### src/rtl/xdatabus_rd_ctrl_pkg.sv
// Shared definitions for the databus burst read controller: default widths and FSM encoding.
// Optional feature macro used by the top: XDATABUS_RD_STRIDE_EN.
package xdatabus_rd_ctrl_pkg;

  localparam int unsigned ADDR_W_DEF     = 16;
  localparam int unsigned DATA_W_DEF     = 32;
  localparam int unsigned LEN_W_DEF      = 16;
  localparam int unsigned FIFO_DEPTH_DEF = 4;

  typedef enum logic [1:0] {
    StIdle  = 2'd0,
    StIssue = 2'd1,
    StDrain = 2'd2
  } rd_state_e;

endpackage

### src/rtl/xdatabus_rd_ctrl_fifo.sv
// Show-ahead synchronous FIFO holding returned words plus their last flag.
// DEPTH must be a power of two so the pointers wrap naturally.
module xdatabus_rd_ctrl_fifo #(
  parameter int unsigned WIDTH = 33,
  parameter int unsigned DEPTH = 4
) (
  input  logic                       clk,
  input  logic                       rst,
  input  logic                       push,
  input  logic [WIDTH-1:0]           push_data,
  input  logic                       pop,
  output logic [WIDTH-1:0]           pop_data,
  output logic                       empty,
  output logic [$clog2(DEPTH):0]     count
);

  localparam int unsigned PTR_W = $clog2(DEPTH);
  localparam logic [PTR_W:0] FULL_CNT = (PTR_W+1)'(DEPTH);

  logic [WIDTH-1:0] mem [DEPTH];
  logic [PTR_W-1:0] wptr_q, rptr_q;
  logic [PTR_W:0]   cnt_q;
  logic             do_push, do_pop;

  assign empty    = (cnt_q == '0);
  assign do_push  = push && (cnt_q != FULL_CNT);
  assign do_pop   = pop && !empty;
  assign pop_data = mem[rptr_q];
  assign count    = cnt_q;

  // Storage and pointers; storage is cleared so the head reads zero out of reset.
  always_ff @(posedge clk or posedge rst) begin
    if (rst) begin
      for (int i = 0; i < DEPTH; i++) mem[i] <= '0;
      wptr_q <= '0;
      rptr_q <= '0;
      cnt_q  <= '0;
    end else begin
      if (do_push) begin
        mem[wptr_q] <= push_data;
        wptr_q      <= wptr_q + 1'b1;
      end
      if (do_pop) rptr_q <= rptr_q + 1'b1;
      case ({do_push, do_pop})
        2'b10:   cnt_q <= cnt_q + 1'b1;
        2'b01:   cnt_q <= cnt_q - 1'b1;
        default: cnt_q <= cnt_q;
      endcase
    end
  end

endmodule

### src/rtl/xdatabus_rd_ctrl.sv
// Burst read master in front of the databus address decoder. Issues one request per cycle,
// captures the word returned a cycle later into a small FIFO, and limits issue by credits
// so a stalled consumer never causes a returned word to be dropped.
// Optional: XDATABUS_RD_STRIDE_EN adds cmd_stride (latched on accept) as the address step.
module xdatabus_rd_ctrl
  import xdatabus_rd_ctrl_pkg::*;
#(
  parameter int unsigned ADDR_W     = ADDR_W_DEF,
  parameter int unsigned DATA_W     = DATA_W_DEF,
  parameter int unsigned LEN_W      = LEN_W_DEF,
  parameter int unsigned FIFO_DEPTH = FIFO_DEPTH_DEF
) (
  input  logic              clk,
  input  logic              rst,
  input  logic              cmd_valid,
  output logic              cmd_ready,
  input  logic [ADDR_W-1:0] cmd_addr,
  input  logic [LEN_W-1:0]  cmd_len,
`ifdef XDATABUS_RD_STRIDE_EN
  input  logic [ADDR_W-1:0] cmd_stride,
`endif
  output logic              bus_req,
  output logic [ADDR_W-1:0] bus_addr,
  input  logic [DATA_W-1:0] bus_data_in,
  output logic              rd_valid,
  input  logic              rd_ready,
  output logic [DATA_W-1:0] rd_data,
  output logic              rd_last,
  output logic              busy,
  output logic              done
);

  localparam int unsigned CNT_W = $clog2(FIFO_DEPTH) + 1;
  localparam logic [CNT_W:0] DEPTH_V = (CNT_W+1)'(FIFO_DEPTH);

  rd_state_e         state_q, state_d;
  logic [ADDR_W-1:0] addr_q, addr_d, step;
  logic [LEN_W-1:0]  remain_q, remain_d;
  logic              inflight_q, inflight_last_q;
  logic              done_q, done_d;
  logic              accept, pop, head_last, fifo_empty;
  logic [CNT_W-1:0]  fifo_count;
  logic [CNT_W:0]    credit_used;

  assign accept      = cmd_valid && cmd_ready;
  // Words buffered plus the word still on its way back must leave room for one more.
  assign credit_used = {1'b0, fifo_count} + {{CNT_W{1'b0}}, inflight_q};
  assign rd_valid    = !fifo_empty;
  assign rd_last     = head_last;
  assign pop         = rd_valid && rd_ready;
  assign bus_addr    = addr_q;
  assign busy        = (state_q != StIdle);
  assign done        = done_q;

`ifdef XDATABUS_RD_STRIDE_EN
  logic [ADDR_W-1:0] step_q;
  // Stride is captured with the command so the burst is immune to later port changes.
  always_ff @(posedge clk or posedge rst) begin
    if (rst)         step_q <= '0;
    else if (accept) step_q <= cmd_stride;
  end
  assign step = step_q;
`else
  assign step = ADDR_W'(1);
`endif

  // Next-state, request issue and address/remaining-count update.
  always_comb begin
    state_d   = state_q;
    addr_d    = addr_q;
    remain_d  = remain_q;
    done_d    = 1'b0;
    bus_req   = 1'b0;
    cmd_ready = 1'b0;
    unique case (state_q)
      StIdle: begin
        cmd_ready = 1'b1;
        if (cmd_valid) begin
          addr_d   = cmd_addr;
          remain_d = cmd_len;
          if (cmd_len == '0) done_d  = 1'b1;
          else               state_d = StIssue;
        end
      end
      StIssue: begin
        if (credit_used < DEPTH_V) begin
          bus_req  = 1'b1;
          addr_d   = addr_q + step;
          remain_d = remain_q - LEN_W'(1);
          if (remain_q == LEN_W'(1)) state_d = StDrain;
        end
      end
      StDrain: begin
        if (pop && head_last) begin
          done_d  = 1'b1;
          state_d = StIdle;
        end
      end
      default: state_d = StIdle;
    endcase
  end

  // State registers; done is registered so it pulses the cycle after the final pop.
  always_ff @(posedge clk or posedge rst) begin
    if (rst) begin
      state_q         <= StIdle;
      addr_q          <= '0;
      remain_q        <= '0;
      inflight_q      <= 1'b0;
      inflight_last_q <= 1'b0;
      done_q          <= 1'b0;
    end else begin
      state_q         <= state_d;
      addr_q          <= addr_d;
      remain_q        <= remain_d;
      inflight_q      <= bus_req;
      inflight_last_q <= bus_req && (remain_q == LEN_W'(1));
      done_q          <= done_d;
    end
  end

  xdatabus_rd_ctrl_fifo #(
    .WIDTH (DATA_W + 1),
    .DEPTH (FIFO_DEPTH)
  ) u_fifo (
    .clk       (clk),
    .rst       (rst),
    .push      (inflight_q),
    .push_data ({inflight_last_q, bus_data_in}),
    .pop       (pop),
    .pop_data  ({head_last, rd_data}),
    .empty     (fifo_empty),
    .count     (fifo_count)
  );

endmodule

### config.mk
export PLATFORM = ihp-sg13g2
export DESIGN_NAME = xdatabus_rd_ctrl
export DESIGN_NICKNAME = d
export VERILOG_FILES = /design/src/rtl/xdatabus_rd_ctrl_pkg.sv /design/src/rtl/xdatabus_rd_ctrl_fifo.sv /design/src/rtl/xdatabus_rd_ctrl.sv
export SDC_FILE = /design/constraint.sdc
export NUM_CORES = 1
export LEC_CHECK = 0
export ABC_AREA = 1
export ABC_CLOCK_PERIOD_IN_PS = 9300
export BUFFER_PORTS_ARGS = -buffer_cell sg13g2_buf_4
export CORE_UTILIZATION = 55
export CTS_CLUSTER_DIAMETER = 50
export DETAILED_ROUTE_END_ITERATION = 6
export PLACE_DENSITY = 0.79
export SLEW_MARGIN = 20
export SYNTH_ARGS = -nofsm -noshare
export SYNTH_HDL_FRONTEND = slang
export SYNTH_SLANG_ARGS = --single-unit
### constraint.sdc
create_clock -name clk -period 9.3 [get_ports clk]
set_input_delay 1.395 -clock clk [delete_from_list [all_inputs] [get_ports clk]]
set_output_delay 1.395 -clock clk [all_outputs]
set_load 0.1 [all_outputs]
== Word level (Yosys, flattened, before mapping) ==
Index checks and enable logic that the tools add are counted.
Word-level totals
  register bits after elaboration: 176
  bits of input ports: 68
  output and inout port bits: 54
  logic and storage cells: 78
Operators by class
  add/subtract/negate cells: 7
  order comparisons: 4
  eq/ne operators: 11
  multiplexer cells: 26
  bitwise gates (word level): 2
  reductions and logical operators: 15
Operators with widths (count)
  132-bit bitwise mux: 1
  33-bit two-way mux: 3
  33-bit binary-select mux with 2-bit select: 1
  33-bit demux with 2-bit select: 1
  16-bit two-way mux: 4
  16-bit case mux with 2 select lines: 2
  16-bit by 1-bit adder with 16-bit output, second input constant: 1
  16-bit by 1-bit == test with 1-bit output, second input constant: 1
  16-bit logical NOT: 1
  16-bit by 1-bit subtractor with 16-bit output, second input constant: 1
  2-bit two-way mux: 5
  2-bit != test, second input constant: 5
  3-bit greater-or-equal comparator, second input constant: 2
  1-bit logical AND: 6
  1-bit two-way mux: 6
  2-bit inverter with 3-bit output: 2
  2-bit case mux with 3 select lines: 1
  3-bit case mux with 2 select lines: 1
  2-bit nonzero test: 3
  5-bit AND reduction: 1
  2-bit by 1-bit adder with 2-bit output, second input constant: 2
  3-bit by 1-bit adder with 4-bit output: 1
  2-bit by 1-bit == test with 1-bit output, second input constant: 2
  2-bit == test, second input constant: 2
  10 further kinds: 10

== Longest topological paths before layout ==
Gate-level depths: netlist of run 1.
  depth in word-level cells: 7
  mapped depth: 12
  depth with buffers taken out: 11

== Modules after synthesis ==
Synthesis of run 1 repeated with hierarchy kept, for this count alone.
Unflattened totals
  cells, all modules: 988
  area, all modules: 15997.5 um^2
By module, submodules not included
  xdatabus_rd_ctrl_fifo: times used 1, cells an instance 699, area each 11990.1 um^2
  xdatabus_rd_ctrl: times used 1, cells an instance 289, area each 4007.4 um^2

== Worst setup path after synthesis of run 1 ==
OpenSTA, ideal clock, no wires.
  path kind: register to output
  start: register state_q[0]
  end: output busy
  data arrival time: 1.572 ns
  setup slack: 6.333 ns
  cell stages (with the launch flop): 4
  path through: dfrbpq_1 -> buf_2 -> nor2_1 -> inv_1
On the way
  cells in the longest elaborated chain, start to end: 1
Ends and longest elaborated chain
  from (decl): RTL line xdatabus_rd_ctrl.sv:36  | rd_state_e state_q, state_d;
  from (signal assigned): RTL line xdatabus_rd_ctrl.sv:106  | state_q <= StIdle;
  from (signal assigned): RTL line xdatabus_rd_ctrl.sv:113  | state_q <= state_d;
  2-bit nonzero test: RTL line xdatabus_rd_ctrl.sv:52  | assign busy = (state_q != StIdle);
  to (decl): RTL line xdatabus_rd_ctrl.sv:29  | output logic busy,
No other way between the ends.

== Worst setup path after layout of run 1 ==
  start: register u_fifo.rptr_q[0]
  end: output rd_data[9]
On the way
  cells in the longest elaborated chain, start to end: 4
Ends and longest elaborated chain
  from (decl): RTL line xdatabus_rd_ctrl_fifo.sv:21  | logic [PTR_W-1:0] wptr_q, rptr_q;
  from (signal assigned): RTL line xdatabus_rd_ctrl_fifo.sv:43  | if (do_pop) rptr_q <= rptr_q + 1'b1;
  2-bit inverter with 3-bit output (implied by the code): RTL line xdatabus_rd_ctrl_fifo.sv:28  | assign pop_data = mem[rptr_q];
  33-bit binary-select mux with 2-bit select: RTL line xdatabus_rd_ctrl_fifo.sv:28
  33-bit two-way mux (implied by the code) (2 in a row): RTL line xdatabus_rd_ctrl_fifo.sv:28
  to (decl): RTL line xdatabus_rd_ctrl.sv:27  | output logic [DATA_W-1:0] rd_data,
No other way between the ends. The select of a mux whose other input is x is not followed.

==> impl_metrics.env, run 1 <==
export IMPL_outcome="finished with violations"
export IMPL_violations="max-fanout violations"
export IMPL_max_cap_viol_count=0
export IMPL_wl_per_cell_um=24.4
export IMPL_grt_max_degree=17
export IMPL_worstPathRequired_ps=7910
export IMPL_start_util_pct=56.4
export IMPL_ir_drop_uv=4650
export IMPL_finClkSkew_ps=14.4
export IMPL_row_count=43
export IMPL_p_per_area_mw_per_mm2=215
export IMPL_ys_ff_latch=176
export IMPL_critPathLaunch="u_fifo.rptr_q[0]"
export IMPL_gr_total_overflow=0
export IMPL_htree_levels=5
export IMPL_synth_nets=1047
export IMPL_critPathCaptureType="output port"
export IMPL_fmax_ghz=0.300
export IMPL_clock_latency_ps=380
export IMPL_n_fill_cell=1288
export IMPL_grt_pass1_wl_um=47200
export IMPL_io_pins=122
export IMPL_vias_per_cell=6.08
export IMPL_fin_ws_ps=5960
export IMPL_track_usage_pct=9.92
export IMPL_avgSynthCellArea_um2=15.5
export IMPL_cts_sinks=176
export IMPL_clk_pin_slew_ps=30
export IMPL_slew_limit_headroom_pct=85.6
export IMPL_wirelength_um=29400
export IMPL_p_comb_share_pct=39.5
export IMPL_die_x_um=201
export IMPL_root_buffer="buf_8"
export IMPL_seqPwrFrac_pct=41.8
export IMPL_place_gp_congestion=0.557
export IMPL_cts_hold_buf=0
export IMPL_min_period_over_period_pct=35.9
export IMPL_synthCells=979
export IMPL_hold_ws_ps=289
export IMPL_final_seq_area_mm2=0.00862
export IMPL_cpMostUsedCell="buf_1"
export IMPL_cts_tree="built"
export IMPL_cts_inserted_buffers=49
export IMPL_via_count=7343
export IMPL_p_int_mw=2.51
export IMPL_hold_violations=0
export IMPL_diodes=0
export IMPL_ys_warn_count=1
export IMPL_tns_ps=0
export IMPL_power_switching_mw=1.54
export IMPL_dp_slack_ps=6290
export IMPL_p_leak_nw=646
export IMPL_regToRegStartpoint="u_fifo.count[0]"
export IMPL_swShare_pct=37.9
export IMPL_fin_nets=1261
export IMPL_cpMaxStageDelayCell="dfrbpq_1"
export IMPL_cp_start_kind="register"
export IMPL_io_buffer_count=121
export IMPL_die_y_um=201
export IMPL_worst_pin_slew_ps=360
export IMPL_cts_max_path_buffers=3
export IMPL_synth_distinct_cells=23
export IMPL_synthFlopType="dfrbpq_1"
export IMPL_synth_area_mm2=0.0152
export IMPL_path_class="register to output port"
export IMPL_drc=0
export IMPL_grt_setup_unrepaired="false"
export IMPL_drv_fanout=1
export IMPL_clock_power_share_pct=18.8
export IMPL_post_cts_setup_buffers=0
export IMPL_slew_viol_final=0
export IMPL_core_mm2=0.0270
export IMPL_grt_pass1_vias=7466
export IMPL_worstHoldStart="u_fifo.mem[54]"
export IMPL_arrival_ps=1940
export IMPL_cp_max_fo=8
export IMPL_dp_final_hpwl_um=22500
export IMPL_synth_seq_area_share_pct=56.7
export IMPL_setup_viol_count_final=0
export IMPL_multi_input_area_mm2=0.00562
export IMPL_worstPathCellList="inv_1, buf_1, buf_1, buf_1, buf_1, buf_1, nand2_1, a22oi_1, buf_4"
export IMPL_worst_path_largest_cell_delay_ps=220
export IMPL_dr_wl_metal4_um=698
export IMPL_fin_crit_ps=3340
export IMPL_drtPass1Iterations=5
export IMPL_dr_wl_metal3_um=13300
export IMPL_hold_path_class="register to register"
export IMPL_wl_metal2_um=15400
export IMPL_area_growth_pct=24.0
export IMPL_tap_cells=0
export IMPL_drtAntennaViolNets=0
export IMPL_drtIter0Drc=496
export IMPL_drive_above_1_share_pct=14.8
export IMPL_antenna_found_initial=0
export IMPL_die_area_mm2=0.0405
export IMPL_cts_resized=0
-- stage by stage --
stage               instances  cell area, um2  util, %  power [mW]
finish                   1207           18900     69.9        4.05
detailed placement       1142           17300     64.0        3.30
global placement         1142           17300     64.0        3.26
floorplan                 979           15200        -        2.84
CTS                      1207           18900     69.9        4.07
global route             1207           18900     69.9        4.25
-- sequential cells by signal, summed over array words and instances (netlist names) --
register	flops
inflight_last_q	1
done	1
bus_addr	16
u_fifo.count	3
u_fifo.wptr_q	2
inflight_q	1
u_fifo.rptr_q	2
state_q	2
remain_q	16
u_fifo.mem	132
-- cells in the final DEF, fill, tap and decap left out, drive strengths merged --
master	count
nor2b	3
buf	280
nand3	16
inv	104
xor2	2
nand2	243
nor2	27
a21o	7
nor4	5
nor3	6
xnor2	5
nand2b	6
a22oi	50
mux2	1
dfrbpq	176
o21ai	180
nand4	8
a21oi	88
-- final cells by class --
class                      instances  share of cell area (%)
clock buffer                      49                    7.97
clock inverter                    16                   0.462
inverter                          88                    2.54
multi-input combinational        647                    29.8
sequential                       176                    45.7
timing repair buffer             231                    13.5
-- layer usage --
layer	global-route usage, %	part of all wire (%)	vias to the layer above
Metal1	-	-	3858
Metal5	0	0.014	-
Metal2	24.4	52	3344
Metal4	0.0772	2.4	2
Metal3	16.0	45	139
-- synthesized netlist by cell type, types with 2 or more instances --
cell        n  area, um2
a21oi_1    87        789
nand2_2     2       21.8
a21o_1      7       88.9
buf_1      65        472
a22oi_1    50        542
buf_2       3       27.2
nand3_1    16        145
nor2_1     26        189
nand2b_1    6       54.4
nor3_2      5       81.6
dfrbpq_1  176       8620
o21ai_1   180       1630
nor2b_1     3       27.2
xnor2_1     5       72.6
inv_1      88        479
nor4_1      5       54.4
xor2_1      2       29.0
nand4_1     8       87.1
nand2_1   241       1750
-- kinds of logic (layout without fill, tap and decap cells) --
group / count (synthesis) / count (layout) / share of synthesized area, %
AOI/OAI and AO/OA: 325 / 325 / 20.2
xor gates and xnor gates: 7 / 7 / 0.668
buffers and inverters: 156 / 384 / 6.43
DFF: 176 / 176 / 56.7
muxes: 1 / 1 / 0.119
and+or+nand+nor: 314 / 314 / 16.0
-- critical path: cells and delay by family, from the launching register on --
family          cells  cell delay, ps
simple gates        1             100
flops               1             220
buf+inv             7            1130
compound gates      1             100
-- power by group through the flow --
stage          clock [mW]  combinational [mW]  sequential, mW
2_1_floorplan           0                1.06            1.78
3_3_place_gp            0                1.57            1.69
3_5_place_dp            0                1.60            1.70
4_1_cts             0.767                1.61            1.69
5_1_grt             0.799                1.73            1.72
6_report            0.760                1.60            1.69
-- path summary, 6_finish.rpt --
check                            endpoint  slack, ps  depth (start not counted)
setup / recovery               rd_data[9]       5960                          9
hold / removal             u_fifo.mem[54]        290                          2
setup reg to reg           u_fifo.mem[10]       7460                         11
hold reg to reg            u_fifo.mem[54]        290                          2
max in group asynchronous  u_fifo.mem[21]       6690                          8
min in group asynchronous  u_fifo.mem[36]       1300                          2
Note: power is estimated with default switching activity, not from simulation.
==> run 2: changes to the inputs <==
--- a/config.mk
+++ b/config.mk
@@ -6,7 +6,7 @@
 export NUM_CORES = 1
 export LEC_CHECK = 0
 export ABC_AREA = 1
-export ABC_CLOCK_PERIOD_IN_PS = 9300
+export ABC_CLOCK_PERIOD_IN_PS = 3300
 export BUFFER_PORTS_ARGS = -buffer_cell sg13g2_buf_4
 export CORE_UTILIZATION = 55
 export CTS_CLUSTER_DIAMETER = 50
==> constraint.sdc (replaced) <==
create_clock -name clk -period 3.3 [get_ports clk]
set_input_delay 0.495 -clock clk [delete_from_list [all_inputs] [get_ports clk]]
set_output_delay 0.495 -clock clk [all_outputs]
set_load 0.1 [all_outputs]
==> run 2 against run 1 <==
Effect of this change:
- the flow still finishes with violations (max-fanout violations)
- sequential power grew to 2.8 times the previous value
- critical path depth did not move
- sequential share of layout area about the same
- final cell count is the same
- power rose to 2.8 times the previous value
- worst setup slack worse by 5100 ps
- count of clock-buffer cells in the layout is the same
- die area unchanged
- critical path type unchanged
- critical endpoint is now rd_data[1]
- largest power group unchanged
- highest routed layer is now Metal4
==> impl_metrics.env, run 2 (same netlist as run 1, synthesis figures left out) <==
export IMPL_post_route_util_pct=69.9
export IMPL_cpMostUsedCell="buf_1"
export IMPL_wl_per_cell_um=25.0
export IMPL_instances_no_fill=1207
export IMPL_outcome="finished with violations"
export IMPL_die_x_um=201
export IMPL_violations="max-fanout violations"
export IMPL_grt_setup_unrepaired="false"
export IMPL_finClkSkew_ps=5.77
export IMPL_cts_max_path_buffers=3
export IMPL_hold_path_class="register to register"
export IMPL_hold_violations=0
export IMPL_min_period_over_period_pct=72.3
export IMPL_drtPass1Iterations=4
export IMPL_max_cap_viol_count=0
export IMPL_grt_max_degree=17
export IMPL_drive_above_1_share_pct=14.9
export IMPL_tns_ps=0
export IMPL_grt_pass1_wl_um=48400
export IMPL_fin_ws_ps=914
export IMPL_track_usage_pct=10.1
export IMPL_gr_total_overflow=0
export IMPL_cts_inserted_buffers=49
export IMPL_r2r_slack_ps=1590
export IMPL_wirelength_um=30200
export IMPL_slew_viol_final=0
export IMPL_critPathCaptureType="output port"
export IMPL_cts_hold_buf=0
export IMPL_ir_drop_uv=38000
export IMPL_drtAntennaViolNets=0
export IMPL_dp_slack_ps=1320
export IMPL_cts_sinks=176
export IMPL_fin_nets=1261
export IMPL_slew_limit_headroom_pct=87.6
export IMPL_critPathLaunch="u_fifo.rptr_q[0]"
export IMPL_start_util_pct=56.4
export IMPL_drc=0
export IMPL_p_per_area_mw_per_mm2=606
export IMPL_final_common_cell="nand2_1"
export IMPL_place_gp_congestion=0.539
export IMPL_io_pins=122
export IMPL_path_class="register to output port"
export IMPL_drtIter0Drc=438
export IMPL_clk_pin_slew_ps=30
export IMPL_drv_fanout=1
export IMPL_r2r_end="bus_addr[14]"
export IMPL_io_buffer_count=121
export IMPL_dpl_cell_count=1142
export IMPL_n_fill_cell=1243
export IMPL_die_y_um=201
export IMPL_power_mw=11.4
export IMPL_via_count=7507
export IMPL_row_count=43
export IMPL_cp_start_kind="register"
export IMPL_p_leak_nw=653
export IMPL_setup_viol_count_final=0
export IMPL_cts_tree="built"
export IMPL_antenna_found_initial=0
export IMPL_area_growth_pct=24.0
export IMPL_largest_reg_flops=132
export IMPL_vias_per_cell=6.22
export IMPL_clock_latency_ps=370
export IMPL_worst_path_largest_cell_delay_ps=230
export IMPL_cp_max_fo=8
export IMPL_arrival_ps=1890
export IMPL_htree_levels=5
export IMPL_grt_pass1_vias=7725
export IMPL_cts_resized=0
export IMPL_core_mm2=0.0270
export IMPL_fmax_ghz=0.419
export IMPL_regToRegStartpoint="bus_addr[1]"
export IMPL_cpMaxStageDelayCell="dfrbpq_1"
export IMPL_tap_cells=0
export IMPL_die_area_mm2=0.0405
export IMPL_diodes=0
export IMPL_root_buffer="buf_8"
export IMPL_worst_pin_slew_ps=311
export IMPL_largest_register="u_fifo.mem"
export IMPL_worstPathRequired_ps=2800
export IMPL_final_cell_mix="nand2_1, o21ai_1, dfrbpq_1"
export IMPL_reg2reg_depth=9
export IMPL_endpoint="rd_data[1]"
export IMPL_dp_final_hpwl_um=22800
export IMPL_worstPathCellList="inv_1, buf_1, buf_1, buf_1, buf_1, buf_1, nand2_1, a22oi_1, buf_4"
export IMPL_fin_crit_ps=2390
export IMPL_post_cts_setup_buffers=0
[run 2: worst min-delay path by stage]
stage / start / endpoint / slack (ps) / cells after the start
after CTS: cmd_addr[0] / bus_addr[0] / 280 / 3
after detailed placement: u_fifo.mem[106] / u_fifo.mem[106] / 280 / 2
after global routing: cmd_addr[0] / bus_addr[0] / 290 / 3
after global placement: u_fifo.mem[44] / u_fifo.mem[44] / 280 / 2
after floorplan: u_fifo.count[0] / u_fifo.count[0] / 270 / 1
final: u_fifo.mem[49] / u_fifo.mem[49] / 290 / 2
[run 2: layout make-up]
type	instances	area, um2	share of cell area [%]
flip-flops and latches	176	8620	45.7
clock buffers	49	1500	7.97
clock inverters	16	87.1	0.462
repair buffers	231	2550	13.5
multi-input cells	647	5620	29.8
inverters	88	481	2.55
[run 2: per-stage QoR]
stage / cell area, um2 / hold slack, ps
final: 18900 / 289
after global routing: 18900 / 287
after CTS: 18900 / 284
after detailed placement: 17300 / 281
after global placement: 17300 / 277
after floorplan: 15200 / 267
[run 2: power by group]
part           switching (mW)  internal, mW
Clock                   0.693          1.45
Sequential              0.426          4.36
Combinational            3.23          1.27
[run 2: metal layers]
layer   vias up  global-route usage, %  wire (um)
Metal5        -                      0          0
Metal2     3526                   24.9      15600
Metal3      116                   16.1      13700
Metal1     3865                      -          -
Metal4        0                  0.254        829
[run 2: worst max-delay path: cells and delay by family (launching register included)]
kind | cells | cell delay, ps
compound gates | 1 | 100
buf+inv | 7 | 1100
flops | 1 | 230
simple gates | 1 | 100
==> run 3: changes to the inputs <==
--- a/config.mk
+++ b/config.mk
@@ -6,12 +6,12 @@
 export NUM_CORES = 1
 export LEC_CHECK = 0
 export ABC_AREA = 1
-export ABC_CLOCK_PERIOD_IN_PS = 3300
+export ABC_CLOCK_PERIOD_IN_PS = 2100
 export BUFFER_PORTS_ARGS = -buffer_cell sg13g2_buf_4
-export CORE_UTILIZATION = 55
+export CORE_UTILIZATION = 52
 export CTS_CLUSTER_DIAMETER = 50
 export DETAILED_ROUTE_END_ITERATION = 6
-export PLACE_DENSITY = 0.79
+export PLACE_DENSITY = 0.78
 export SLEW_MARGIN = 20
 export SYNTH_ARGS = -nofsm -noshare
 export SYNTH_HDL_FRONTEND = slang
==> constraint.sdc (replaced) <==
create_clock -name clk -period 2.1 [get_ports clk]
set_input_delay 0.315 -clock clk [delete_from_list [all_inputs] [get_ports clk]]
set_output_delay 0.315 -clock clk [all_outputs]
set_load 0.1 [all_outputs]
==> run 3 against run 2 <==
Effect of this change:
- the run still ends with max-fanout violations unresolved
- via count shrank 0.53%
- utilization is 3.1 points lower
- worst hold slack worse by 170 ps
- die area up 4.8%
- combinational power up 58%
- register-to-register slack worse by 1200 ps
- clock power increased by 57%
- count of clock-buffer cells in the layout unchanged
- cell area is 0.35% higher
- critical endpoint is now rd_data[23]
- largest cell class unchanged
- largest power group unchanged
==> impl_metrics.env, run 3 (same netlist as run 1, synthesis figures left out) <==
export IMPL_outcome="finished with violations"
export IMPL_violations="max-fanout violations"
export IMPL_worstPathRequired_ps=1780
export IMPL_io_buffer_count=121
export IMPL_fin_nets=1269
export IMPL_metal4_usage_pct=0.178
export IMPL_use_metal3_pct=15.9
export IMPL_gr_total_overflow=0
export IMPL_placed_area_mm2=0.0173
export IMPL_largest_reg_flops=132
export IMPL_critPathCaptureType="output port"
export IMPL_n_fill_cell=1377
export IMPL_grt_setup_unrepaired="false"
export IMPL_cts_resized=0
export IMPL_arrival_ps=1640
export IMPL_drtIter0Drc=376
export IMPL_vias_per_cell=6.15
export IMPL_wirelength_um=30600
export IMPL_start_util_pct=53.7
export IMPL_hold_path_class="input port to register"
export IMPL_top_usage_layer="Metal2"
export IMPL_instances_no_fill=1215
export IMPL_min_period_over_period_pct=93.1
export IMPL_antenna_found_initial=0
export IMPL_io_pins=122
export IMPL_drv_fanout=1
export IMPL_cts_hold_buf=0
export IMPL_cts_tree="built"
export IMPL_drc=0
export IMPL_grt_pass1_wl_um=48900
export IMPL_final_common_cell="nand2_1"
export IMPL_finClkSkew_ps=5.83
export IMPL_area_growth_pct=24.4
export IMPL_drtAntennaViolNets=0
export IMPL_worst_pin_slew_ps=412
export IMPL_dp_final_hpwl_um=23100
export IMPL_cp_start_kind="register"
export IMPL_final_cell_mix="nand2_1, o21ai_1, dfrbpq_1"
export IMPL_fin_crit_ps=1950
export IMPL_clk_pin_slew_ps=30
export IMPL_diodes=0
export IMPL_wl_per_cell_um=25.2
export IMPL_post_route_util_pct=66.8
export IMPL_tns_ps=0
export IMPL_hold_violations=0
export IMPL_ir_drop_uv=19700
export IMPL_p_leak_nw=730
export IMPL_via_count=7467
export IMPL_clock_latency_ps=370
export IMPL_path_class="register to output port"
export IMPL_die_y_um=206
export IMPL_die_x_um=206
export IMPL_slew_limit_headroom_pct=83.6
export IMPL_post_cts_setup_buffers=0
export IMPL_drtPass1Iterations=4
export IMPL_grt_max_degree=17
export IMPL_use_metal2_pct=23.8
export IMPL_die_area_mm2=0.0425
export IMPL_core_mm2=0.0283
export IMPL_cts_inserted_buffers=49
export IMPL_grt_pass1_vias=7682
export IMPL_slew_viol_final=0
export IMPL_hold_ws_ps=120
export IMPL_drive_above_1_share_pct=15.1
export IMPL_max_cap_viol_count=0
export IMPL_place_gp_congestion=0.569
export IMPL_p_per_area_mw_per_mm2=950
export IMPL_largest_register="u_fifo.mem"
export IMPL_cts_max_path_buffers=3
export IMPL_fmax_ghz=0.512
export IMPL_tap_cells=0
export IMPL_cts_sinks=176
export IMPL_root_buffer="buf_8"
export IMPL_setup_viol_count_final=0
export IMPL_cp_max_fo=8
export IMPL_htree_levels=5
export IMPL_row_count=44
export IMPL_dpl_cell_count=1150
export IMPL_post_route_cell_area_mm2=0.0189
export IMPL_track_usage_pct=9.76
-- run 3: per-layer routing --
layer | wire [um] | vias to the layer above
Metal5 | 0 | -
Metal1 | - | 3875
Metal4 | 907 | 0
Metal2 | 15600 | 3431
Metal3 | 14100 | 161
-- run 3: final timing paths --
path / from / endpoint / slack (ps) / cells after the start
worst max-delay path: u_fifo.rptr_q[0] / rd_data[23] / 150 / 6
worst min-delay path: cmd_addr[1] / bus_addr[1] / 120 / 3
worst max register to register: bus_addr[0] / bus_addr[15] / 430 / 11
worst min register to register: u_fifo.mem[9] / u_fifo.mem[9] / 290 / 2
max in group asynchronous: rst / u_fifo.mem[30] / 1200 / 5
min in group asynchronous: rst / u_fifo.mem[99] / 210 / 2
-- run 3: through the flow --
step / power, mW / setup WS, ps
detailed placement: 14.6 / 454
floorplan: 12.5 / 21.5
global placement: 14.5 / 497
global route: 18.9 / 24.2
finish: 18.0 / 145
CTS: 18.1 / 129
-- run 3: final cells by class --
| class | count | area [um2] | area share (%) |
|---|---|---|---|
| clock inverters | 16 | 87.1 | 0.460 |
| multi-input cells | 647 | 5620 | 29.7 |
| inverters | 88 | 483 | 2.55 |
| clock buffers | 49 | 1500 | 7.94 |
| flip-flops and latches | 176 | 8620 | 45.5 |
| repair buffers | 239 | 2620 | 13.8 |
-- run 3: critical path: stages (launching register included) --
cell and delay, ps:
dfrbpq_1 240, buf_1 180, buf_1 210, buf_1 200
a21oi_1 100, a22oi_1 120, buf_4 210
-- run 3: where the power goes --
part,switching (mW),internal [mW]
Combinational,5.10,2.01
Clock,1.09,2.28
Sequential,0.653,6.85
Total,6.84,11.1
